[src/rtl/fpga_board_ctrl.sv]
// Board control sequencer: turns debounced button press flags into
// core reset, run/halt and single-step actions with pending-event arbitration.
module fpga_board_ctrl #(
    parameter int unsigned RST_CYCLES   = 1024,
    parameter int unsigned STEP_TIMEOUT = 4096,
    parameter bit          RUN_ON_RESET = 1'b1
) (
    input  logic       clk,
    input  logic       rstn,
    input  logic [2:0] btn_rflag,
    input  logic       step_ack,
    output logic       core_rstn,
    output logic       core_run,
    output logic       step_pulse,
    output logic       busy,
    output logic       step_timeout,
    output logic [7:0] drop_cnt
);

    typedef enum logic [1:0] {
        S_RESET,
        S_IDLE,
        S_STEP,
        S_WAIT
    } state_t;

    // Counters compare against the last cycle so the next edge leaves the state
    localparam logic [15:0] RST_LAST  = 16'(RST_CYCLES - 1);
    localparam logic [15:0] STEP_LAST = 16'(STEP_TIMEOUT - 1);

    state_t      state_q, state_d;
    logic [15:0] cnt_q, cnt_d;
    logic [2:0]  pend_q, pend_d;
    logic [2:0]  pend_clr;
    logic        core_rstn_q, core_rstn_d;
    logic        core_run_q, core_run_d;
    logic        step_pulse_q, step_pulse_d;
    logic        busy_q, busy_d;
    logic        step_timeout_q, step_timeout_d;
    logic [7:0]  drop_cnt_q, drop_cnt_d;

    // State and registered outputs; board reset holds the core in reset
    always_ff @(posedge clk) begin
        if (!rstn) begin
            state_q        <= S_RESET;
            cnt_q          <= 16'd0;
            pend_q         <= 3'b000;
            core_rstn_q    <= 1'b0;
            core_run_q     <= RUN_ON_RESET;
            step_pulse_q   <= 1'b0;
            busy_q         <= 1'b1;
            step_timeout_q <= 1'b0;
            drop_cnt_q     <= 8'd0;
        end else begin
            state_q        <= state_d;
            cnt_q          <= cnt_d;
            pend_q         <= pend_d;
            core_rstn_q    <= core_rstn_d;
            core_run_q     <= core_run_d;
            step_pulse_q   <= step_pulse_d;
            busy_q         <= busy_d;
            step_timeout_q <= step_timeout_d;
            drop_cnt_q     <= drop_cnt_d;
        end
    end

    // Next state, fixed-priority grant from IDLE, and output precompute
    always_comb begin
        state_d        = state_q;
        cnt_d          = cnt_q;
        pend_clr       = 3'b000;
        core_run_d     = core_run_q;
        step_timeout_d = step_timeout_q;
        drop_cnt_d     = drop_cnt_q;
        case (state_q)
            S_RESET: begin
                if (cnt_q == RST_LAST) begin
                    state_d = S_IDLE;
                end else begin
                    cnt_d = cnt_q + 16'd1;
                end
            end
            S_IDLE: begin
                if (pend_q[0]) begin
                    pend_clr       = 3'b001;
                    state_d        = S_RESET;
                    cnt_d          = 16'd0;
                    core_run_d     = RUN_ON_RESET;
                    step_timeout_d = 1'b0;
                end else if (pend_q[1]) begin
                    pend_clr   = 3'b010;
                    core_run_d = ~core_run_q;
                end else if (pend_q[2]) begin
                    pend_clr = 3'b100;
                    if (core_run_q) begin
                        if (drop_cnt_q != 8'hFF) begin
                            drop_cnt_d = drop_cnt_q + 8'd1;
                        end
                    end else begin
                        state_d = S_STEP;
                    end
                end
            end
            S_STEP: begin
                cnt_d   = 16'd0;
                state_d = S_WAIT;
            end
            S_WAIT: begin
                if (step_ack) begin
                    state_d = S_IDLE;
                end else if (cnt_q == STEP_LAST) begin
                    step_timeout_d = 1'b1;
                    state_d        = S_IDLE;
                end else begin
                    cnt_d = cnt_q + 16'd1;
                end
            end
            default: begin
                state_d = S_RESET;
                cnt_d   = 16'd0;
            end
        endcase
        // A new press on the bit being granted survives the clear
        pend_d       = (pend_q & ~pend_clr) | btn_rflag;
        core_rstn_d  = (state_d != S_RESET);
        step_pulse_d = (state_d == S_STEP);
        busy_d       = (state_d != S_IDLE);
    end

    assign core_rstn    = core_rstn_q;
    assign core_run     = core_run_q;
    assign step_pulse   = step_pulse_q;
    assign busy         = busy_q;
    assign step_timeout = step_timeout_q;
    assign drop_cnt     = drop_cnt_q;

endmodule

[config.mk]
export PLATFORM = asap7
export DESIGN_NAME = fpga_board_ctrl
export DESIGN_NICKNAME = d
export VERILOG_FILES = /design/src/rtl/fpga_board_ctrl.sv
export SDC_FILE = /design/constraint.sdc
export NUM_CORES = 1
export LEC_CHECK = 0
export ABC_AREA = 1
export BUFFER_PORTS_ARGS = -buffer_cell BUFx2_ASAP7_75t_R
export CAP_MARGIN = 5
export CORE_ASPECT_RATIO = 1.2
export CORE_UTILIZATION = 55
export CORNER = BC
export CTS_CLUSTER_DIAMETER = 8
export DETAILED_ROUTE_END_ITERATION = 10
export GPL_ROUTABILITY_DRIVEN = 0
export PLACE_DENSITY_LB_ADDON = 0.2
export SYNTH_ARGS = -nofsm -noshare
export SYNTH_HDL_FRONTEND = slang
export SYNTH_SLANG_ARGS = --single-unit
[constraint.sdc]
# times in ps, capacitances in fF
create_clock -name clk -period 355 [get_ports clk]
set_input_delay 106.5 -clock clk [delete_from_list [all_inputs] [get_ports clk]]
set_output_delay 106.5 -clock clk [all_outputs]
set_load 2 [all_outputs]
Yosys cells after proc, flatten, opt, wreduce, memory -nomap -nowiden
Cells that the tools add are included.
{"block": "totals", "reg_bits": 34, "input_bits": 6, "output_inout_bits": 13, "wordCells": 61}
{"block": "classes", "n_addsub": 2, "n_eq_ne": 13, "mux": 23, "bitwise": 6, "n_reduce_logical": 8}
{"operator": "$mux W16", "n": 4}
{"operator": "$pmux W16 S4", "n": 1}
{"operator": "$add A16 B1 Y16 const B", "n": 1}
{"operator": "$eq A16 B10 Y1 const B", "n": 1}
{"operator": "$eq A16 B12 Y1 const B", "n": 1}
{"operator": "$mux W2", "n": 7}
{"operator": "$mux W3", "n": 4}
{"operator": "$ne A2 B2 Y1 const B", "n": 5}
{"operator": "$add A8 B1 Y8 const B", "n": 1}
{"operator": "$ne A8 B8 Y1 const B", "n": 1}
{"operator": "$pmux W2 S4", "n": 1}
{"operator": "$reduce_and A4 Y1", "n": 2}
{"operator": "$eq A2 B2 Y1 const B", "n": 3}
{"operator": "$reduce_and A6 Y1", "n": 1}
{"operator": "$reduce_bool A2 Y1", "n": 3}
{"operator": "$mux W1", "n": 5}
{"operator": "$and A3 B3 Y3", "n": 1}
{"operator": "$not A1 Y1", "n": 3}
{"operator": "$not A3 Y3", "n": 1}
{"operator": "$or A3 B3 Y3", "n": 1}
{"operator": "$eq A2 B1 Y1 const B", "n": 1}
{"operator": "$logic_not A2 Y1", "n": 1}
{"operator": "$ne A2 B1 Y1 const B", "n": 1}
{"operator": "$pmux W1 S2", "n": 1}
{"operator": "$reduce_and A2 Y1", "n": 1}

Logic depth before layout (Yosys ltp)
Gate-level depths: netlist of run 1.
{"block": "logic_depth", "word_depth": 7, "ltp_mapped": 11, "mapped_depth_nobuf": 10}

Least setup slack after synthesis of run 1
Ideal clock, no wire load.
{"block": "synth_timing", "kind": "in2reg", "from": "in rstn", "to": "reg cnt_q[0]", "setup_time_ps": 13.9, "arrival_ps": 199.2, "required_time_ps": 341.1, "path_slack_ps": 141.9, "path_stages": 4, "n_path_buf": 2, "path_cell_list": "BUFx2 > INVx1 > BUFx2 > AOI21x1"}
{"item": "start, declared", "line": "9", "source": "input logic rstn,"}
{"item": "end signal, assigned", "line": "56", "source": "cnt_q <= cnt_d;"}
{"item": "end, declared", "line": "32", "source": "logic [15:0] cnt_q, cnt_d;"}
No word-level cell between the ends.

Worst setup path after layout of run 1
{"block": "layout_timing", "from": "reg cnt_q[0]", "to": "reg cnt_q[4]"}
{"block": "layout_between", "elab_chain_len": 4, "word_cells_on_any_way": 10, "cone_classes": "1 x add/sub; 4 x eq/ne; 4 x mux; 1 x reduce/logical"}
{"item": "$add A16 B1 Y16", "line": "80, 115"}
{"item": "$mux W16", "line": "111", "source": "end else if (cnt_q == STEP_LAST) begin"}
{"item": "$mux W16", "line": "109", "source": "if (step_ack) begin"}
{"item": "$pmux W16 S4", "line": "75", "source": "case (state_q)"}
Parallel ways exist; a longest one is shown, timed or not. The select of a mux whose other input is x is not followed.
A chain may end at the register's enable or synchronous reset.

==> results.toml, run 1 <==
[run_status]
status = "complete, no violations"

[die]
io_pins = 19
die_w_microns = 8.870
die_h_microns = 10.24
die-area_sq_um = 90.86
fp-row-count = 30
start_util_pct = 56.53
coreArea_sq_um = 55.11

[finish]
multi_input_area_sq_um = 18.62
final_cell_area_sq_um = 34.44
layoutNonFillerInstCount = 344
fillers = 333
drive_above_1_share_pct = 21.48
area_delta_synth_final_pct = 10.53
nNetsFinal = 289
diodes = 0
finalCoreUtilization_pct = 62.49
register_area_sq_um = 9.914

[timing]
fin_crit_sh_pct = 70.05
tightest_slew_ps = 121.7
finalSetupViolations = 0
fin_crit_ps = 248.7
setup_ws_ps = 106.3
rsz0062_at_grt = "false"
slew_headroom_pct = 61.98
fmax_mhz = 4021
skew_ps = 3.119
fin_setup_tns_ps = 0
hold_ws_ps = 37.06
finalHoldViolations = 0
drv_slew = 0

[synthesis]
syn_nets = 269
ys_ff_latch = 34
ys_types = 24
avgSynthCellArea_sq_um = 0.1185
yosys_warnings = 1
syn_inst = 263
syn_area_sq_um = 31.16
synth_top_area_cell = "DFFHQNx1"
ys_top_cells_by_area = "DFFHQNx1, NAND2x1, NOR2x1"
synth_top_area_share_pct = 31.82
synth-seq-area-share_pct = 31.82

[drt]
wl_microns = 469
vias_per_cell = 5.791
wl_per_cell_microns = 1.363
route.detailed.drc = 0
drtPass1Iterations = 2
drt_iter0_drc = 12
ant_nets = 0
vias = 1992

[setup_path]
cp.buffers_inverters = 0
crit_path_end_kind = "flip-flop"
cp-start-kind = "flip-flop"
required_ps = 384
critical_path.top_delay_family = "simple AND/OR/NAND/NOR gates"
critPathSlowestCell = "DFFHQNx1"
cp.arrival_ps = 278
crit_type = "reg -> reg"
critPathMaxFanout = 12
max_stage_delay_ps = 52
cp_cell_sequence = "NOR2x2, NAND2x2, NOR2x2, AND2x2, AOI21x1, NAND2x1, AND2x2, NOR2x1"

[global_route]
grt_max_degree = 16
grt_first_pass_wirelength_microns = 798
grt_pass1_vias = 1918
grt_usage_pct = 6.916
globalRouteOverflowTotal = 0

[place]
dp_hpwl_microns = 352.9
dpl_worst_slack_ps = 95.40
port_buffers = 18
placedCellCount = 336
post_dp_cell_area_sq_um = 33.65

[power_and_ir_drop]
p_leak_nw = 21.28
ir_drop_mv = 1.900
powerDensity_nw_per_um2 = 7875
finalPower_uw = 271.2

[cts]
h-tree-depth = 2
cts_tree = "built"
clock_latency_ps = 38
cts-resized-gates = 0
cts_root_buffer = "BUFx2"
cts_setup_buffers = 0
clockBufferDepth = 2
clock-sinks = 34
cts_buffers = 5
cts.clk_slew.worst_paths_ps = 24
ctsHoldBuffers = 0

[worst_hold_path]
hp-class = "reg -> reg"

[job]
drv_cap = 0
==> synthesized netlist by cell type <==
master    number
AND2x2         6
AND3x1        12
AND4x1         1
AO21x1        11
AOI21x1       26
BUFx12f        1
BUFx2          3
BUFx3          1
BUFx6f         1
DFFHQNx1      34
INVx1         39
INVx2          1
INVx3          2
NAND2x1       49
NAND2x2        3
NAND3x1        3
NOR2x1        35
NOR2x2         6
NOR3x1         2
OA21x2         4
OAI21x1        7
OR2x2          1
OR4x1          4
XOR2x2        11
==> layout make-up <==
| cell class | instances | area share (%) |
|---|---|---|
| Multi-Input combinational cell | 181 | 54.06 |
| Inverter | 42 | 5.546 |
| Timing Repair Buffer | 19 | 4.234 |
| Sequential cell | 34 | 28.79 |
| Clock buffer | 8 | 2.286 |
| Tap cell | 60 | 5.080 |
==> power by group <==
| group | switching (mW) | internal [mW] | total, mW |
|---|---|---|---|
| registers | 0.00390 | 0.147 | 0.151 |
| logic | 0.0129 | 0.00915 | 0.0220 |
| clock network | 0.0498 | 0.0482 | 0.0980 |
==> worst paths after layout <==
path | start | endpoint | slack [ps] | cells past startpoint
worst max-delay path | cnt_q[0] | cnt_q[4] | 106 | 8
worst min-delay path | step_timeout | step_timeout | 37 | 1
worst max register to register | cnt_q[0] | cnt_q[4] | 106 | 8
worst min register to register | step_timeout | step_timeout | 37 | 1
==> logic make-up (layout without fill, tap and decap cells) <==
logic type / count (synthesis) / in the layout / synth area share (%)
AND/OR/NAND/NOR: 122 / 122 / 37.34
AO/OA/AOI/OAI: 48 / 48 / 16.75
buffers and inverters: 48 / 69 / 8.423
flip-flops: 34 / 34 / 31.82
XOR/XNOR: 11 / 11 / 5.662
==> layout by cell type (no fill, tap or decap) <==
master    count
OA21x2        4
INVx2         1
NAND2x2       3
OR4x1         4
OAI21x1       7
XOR2x2       11
AND4x1        1
BUFx12        1
DFFHQNx1     34
NOR2x1       35
NAND3x1       3
BUFx6f        1
NOR3x1        2
NOR2x2        6
BUFx2        24
OR2x2         1
AND3x1       12
INVx1        39
BUFx4f        1
NAND2x1      49
INVx3         2
AOI21x1      26
AO21x1       11
AND2x2        6
==> state kept, by name, indices dropped and copies added (netlist names) <==
name,flops
core_run,1
state_q,2
drop_cnt,8
pend_q,3
busy,1
core_rstn,1
cnt_q,16
step_pulse,1
step_timeout,1
==> metal layers <==
metal / track usage, % / wire length (microns) / share of wire, % / vias to the layer above
M1: - / - / - / 855
M2: 14.07 / 178 / 38 / 1047
M3: 15.05 / 245 / 52 / 72
M4: 2.296 / 29 / 6.2 / 18
M5: 1.988 / 14 / 3.0 / 0
M6: 0 / 0 / 0 / 0
M7: 0 / 0 / 0 / -
(Power assumes the default switching activity.)
==> inputs of run 2 (changes only) <==
--- a/config.mk
+++ b/config.mk
@@ -9,7 +9,7 @@
 export BUFFER_PORTS_ARGS = -buffer_cell BUFx2_ASAP7_75t_R
 export CAP_MARGIN = 5
 export CORE_ASPECT_RATIO = 1.2
-export CORE_UTILIZATION = 55
+export CORE_UTILIZATION = 54
 export CORNER = BC
 export CTS_CLUSTER_DIAMETER = 8
 export DETAILED_ROUTE_END_ITERATION = 10
==> constraint.sdc (replaced) <==
# times in ps, capacitances in fF
create_clock -name clk -period 220 [get_ports clk]
set_input_delay 66 -clock clk [delete_from_list [all_inputs] [get_ports clk]]
set_output_delay 66 -clock clk [all_outputs]
set_load 2 [all_outputs]
==> results.toml, run 2 (same netlist as run 1, synthesis figures left out) <==
[cts]
cts_root_buffer = "BUFx2"
cts.clk_slew.worst_paths_ps = 26
clock_latency_ps = 39
clock-sinks = 34
cts_buffers = 5
clockBufferDepth = 2
h-tree-depth = 2
ctsHoldBuffers = 0
cts_tree = "built"

[drt]
drtPass1Iterations = 2
ant_nets = 0
wl_microns = 483
route.detailed.drc = 0
wl_m3_microns = 261
vias = 2062
drt_iter0_drc = 14
vias_per_cell = 5.744
wl_m2_microns = 183
wl_m4_microns = 26
wl_per_cell_microns = 1.345

[setup_path]
cp.arrival_ps = 240
cp-start-kind = "flip-flop"
critPathMaxFanout = 8
crit_type = "reg -> reg"
crit_path_end_kind = "flip-flop"
required_ps = 248

[finish]
final_cell_area_sq_um = 36.23
mostFrequentLayoutCell = "NAND2x1"
multi_input_area_sq_um = 18.68
register_area_sq_um = 9.914
area_delta_synth_final_pct = 16.29
largest_reg_flops = 16
diodes = 0
top_register = "cnt_q"
fillers = 307
layout_common_cells = "NAND2x1, INVx1, NOR2x1"
drive_above_1_share_pct = 25.75
nNetsFinal = 304

[place]
dpl_worst_slack_ps = 4.640
dp_hpwl_microns = 366.4
post_dp_cell_area_sq_um = 34.70
port_buffers = 18

[global_route]
globalRouteOverflowTotal = 0
grt_first_pass_wirelength_microns = 831
grt_max_degree = 16
grt_pass1_vias = 2016
grt_usage_pct = 6.981

[timing]
finalHoldViolations = 0
fin_crit_ps = 212.3
tightest_slew_ps = 58.88
skew_ps = 3.714
setup_ws_ps = 7.723
fmax_mhz = 4711
fin_crit_sh_pct = 96.49
fin_setup_tns_ps = 0
slew_headroom_pct = 81.60
drv_slew = 0
finalSetupViolations = 0

[die]
die_h_microns = 10.32
io_pins = 19
die_w_microns = 8.934
start_util_pct = 56.09
fp-row-count = 30
die-area_sq_um = 92.21
coreArea_sq_um = 55.55

[power_and_ir_drop]
p_leak_nw = 23.89
powerDensity_nw_per_um2 = 13780
ir_drop_mv = 3.935
finalPower_uw = 499.4

[run_status]
status = "complete, no violations"

[job]
drv_cap = 0

[worst_hold_path]
hp-class = "reg -> reg"
[run 2: report_power, final]
part,switching [mW],total (mW),internal (mW),leakage [nW]
logic,0.0209,0.0365,0.0156,17.4
registers,0.00617,0.244,0.238,5.49
clock network,0.0866,0.219,0.132,0.989
total,0.114,0.499,0.386,23.9
[run 2: worst paths after layout]
path	from	endpoint	slack (ps)	cells after the start
hold reg to reg	step_timeout	step_timeout	37	1
setup / recovery	cnt_q[1]	cnt_q[12]	8	11
setup reg to reg	cnt_q[1]	cnt_q[12]	8	11
hold / removal	step_timeout	step_timeout	37	1
[run 2: worst max-delay path, cell delays in order, from the launching register on]
cell      delay [ps]
DFFHQNx1          53
NOR2x2            17
NAND2x2           18
NOR2x2            17
NAND2x2           14
INVx3              7
NAND2x2           18
INVx3              9
NOR2x2            10
BUFx6f            16
NAND2x1            8
AOI21x1            8
[run 2: per-layer routing]
layer | vias up | part of all wire, % | track usage, %
M7 | - | 0 | 0
M4 | 20 | 5.4 | 2.372
M1 | 885 | - | -
M2 | 1098 | 38 | 13.84
M5 | 0 | 2.3 | 2.081
M3 | 59 | 54 | 15.34
M6 | 0 | 0 | 0
[run 2: layout make-up]
type	instances	area share (%)
clock buffers	8	3.179
inverters	42	5.272
multi-input cells	181	51.55
flip-flops and latches	34	27.36
well taps	60	4.829
repair buffers	34	7.807
[run 2: timing repair]
| action | CTS | global route |
|---|---|---|
| endpoints found under the setup margin | 0 | 15 |
| setup buffers | 0 | 3 |
| gates resized for setup | 0 | 1 |
[run 2: metrics by stage]
step,util [%],std cells,hold slack (ps)
after floorplan,-,263,35.19
after global placement,62.47,348,36.76
after detailed placement,62.47,348,37.25
after CTS,64.54,356,38.01
after global routing,65.22,359,36.43
final,65.22,359,37.42
==> inputs of run 3 (changes only) <==
--- a/config.mk
+++ b/config.mk
@@ -8,8 +8,9 @@
 export ABC_AREA = 1
 export BUFFER_PORTS_ARGS = -buffer_cell BUFx2_ASAP7_75t_R
 export CAP_MARGIN = 5
-export CORE_ASPECT_RATIO = 1.2
-export CORE_UTILIZATION = 54
+export CELL_PAD_IN_SITES_DETAIL_PLACEMENT = 1
+export CELL_PAD_IN_SITES_GLOBAL_PLACEMENT = 2
+export CORE_UTILIZATION = 35
 export CORNER = BC
 export CTS_CLUSTER_DIAMETER = 8
 export DETAILED_ROUTE_END_ITERATION = 10
==> results.toml, run 3 (same netlist as run 1, synthesis figures left out) <==
[setup_path]
reg2reg_depth = 11
r2r_end = "cnt_q[12]"
endpoint = "cnt_q[12]"
cp_cell_sequence = "NOR2x2, NAND2x2, NOR2x2, NAND2x2, INVx3, NAND2x2, INVx3, NOR2x2, BUFx6f, NAND2x1, AOI21x1"
startpoint = "cnt_q[0]"
crit_type = "reg -> reg"
cp.arrival_ps = 239
required_ps = 249
max_stage_delay_ps = 51
critPathMaxFanout = 8
critPathSlowestCell = "DFFHQNx1"
regToRegStartpoint = "cnt_q[0]"
cp-start-kind = "flip-flop"
r2r_slack_ps = 10
crit_path_end_kind = "flip-flop"

[finish]
mostFrequentLayoutCell = "NAND2x1"
final_cell_area_sq_um = 36.09
area_delta_synth_final_pct = 15.82
diodes = 0
drive_above_1_share_pct = 24.92
largest_reg_flops = 16
layout_common_cells = "NAND2x1, INVx1, NOR2x1"
fillers = 601
finalCoreUtilization_pct = 41.84
layoutNonFillerInstCount = 365
nNetsFinal = 302
top_register = "cnt_q"

[timing]
setup_ws_ps = 9.897
finalSetupViolations = 0
skew_ps = 3.519
finalHoldViolations = 0
fin_crit_ps = 210.1
rsz0062_at_grt = "false"
fin_crit_sh_pct = 95.50
tightest_slew_ps = 62.33
slew_headroom_pct = 80.52
fin_setup_tns_ps = 0
drv_slew = 0
fmax_mhz = 4760
hold_ws_ps = 37.05

[power_and_ir_drop]
p_leak_nw = 23.52
p_int_uw = 352.6
p_seq_share_pct = 52.0
finalPower_uw = 468.5
powerDensity_nw_per_um2 = 12980
switchingPower_uw = 115.9
swShare_pct = 24.73
ir_drop_mv = 2.895
power_frac_comb_pct = 7.9
clockPowerShare_pct = 40.1

[cts]
clock_latency_ps = 39
clock-sinks = 34
cts_tree = "built"
clockBufferDepth = 2
ctsHoldBuffers = 0
cts.clk_slew.worst_paths_ps = 25
cts_buffers = 5
h-tree-depth = 2
cts_root_buffer = "BUFx2"

[die]
io_pins = 19
die_h_microns = 11.44
fp-row-count = 34
start_util_pct = 36.12
coreArea_sq_um = 86.26
die_w_microns = 11.44
die-area_sq_um = 130.8

[job]
drv_cap = 0

[drt]
drtPass1Iterations = 2
vias = 2006
route.detailed.drc = 0
vias_per_cell = 5.496
wl_per_cell_microns = 1.482
wl_microns = 541
ant_nets = 0
drt_iter0_drc = 26

[global_route]
grt_pass1_vias = 2061
grt_usage_pct = 5.323
grt_first_pass_wirelength_microns = 919
globalRouteOverflowTotal = 0
grt_max_degree = 12

[place]
port_buffers = 18
dp_hpwl_microns = 417
placedCellCount = 354
dpl_worst_slack_ps = 2.146
post_dp_cell_area_sq_um = 34.76

[worst_hold_path]
hp-class = "reg -> reg"

[run_status]
status = "complete, no violations"
[run 3: cell types whose count changed in the layout (fill, tap and decap cells not counted)]
cell | previous run | this run
BUFx6f | 2 | 3
BUFx4f | 1 | 0
INVx3 | 2 | 3
BUFx3 | 14 | 11
BUFx2 | 23 | 24
NAND2x2 | 4 | 3
BUFx12 | 1 | 0
NAND2x1 | 48 | 49
[run 3: area by class of cell]
type / count / area [sq um] / share of cell area, %
multi-input combinational: 181 / 18.62 / 51.60
sequential: 34 / 9.914 / 27.47
timing repair buffer: 32 / 2.712 / 7.515
tap: 68 / 1.983 / 5.495
inverter: 42 / 1.910 / 5.293
clock buffer: 7 / 0.8748 / 2.424
clock inverter: 1 / 0.07290 / 0.2020
[run 3: worst min path at each step]
stage / cells after the start / slack, ps / start / to
floorplan: 1 / 35 / step_timeout / step_timeout
global placement: 1 / 36 / step_timeout / step_timeout
detailed placement: 1 / 37 / step_timeout / step_timeout
CTS: 2 / 37 / btn_rflag[0] / pend_q[0]
global route: 2 / 35 / btn_rflag[0] / pend_q[0]
finish: 1 / 37 / step_timeout / step_timeout
[run 3: critical path: cells and delay by family (launching register included)]
family | cells | cell delay (ps)
AO/OA/AOI/OAI | 1 | 8
buffers and inverters | 3 | 33
flip-flops | 1 | 51
AND/OR/NAND/NOR | 7 | 105
[run 3: power groups by stage]
stage / combinational, mW / clock (mW) / sequential (mW)
after global routing: 0.0387 / 0.198 / 0.244
after CTS: 0.0372 / 0.191 / 0.244
after floorplan: 0.0312 / 0 / 0.253
final: 0.0368 / 0.188 / 0.244
after global placement: 0.0367 / 0 / 0.253
after detailed placement: 0.0369 / 0 / 0.253
[run 3: routing by layer]
metal	vias up	routed length, microns	global-route usage, %
M1	881	-	-
M2	1063	243	12.03
M3	44	260	10.68
M4	18	23	1.593
M5	0	14	1.555
M6	0	0	0
M7	-	0	0
[run 3: what timing repair did]
item / 4_1_cts / 5_1_grt
setup endpoints to repair: 1 / 0
gates resized for setup: 0 / 0
setup buffers: 3 / 0
hold endpoints to repair: 0 / 0
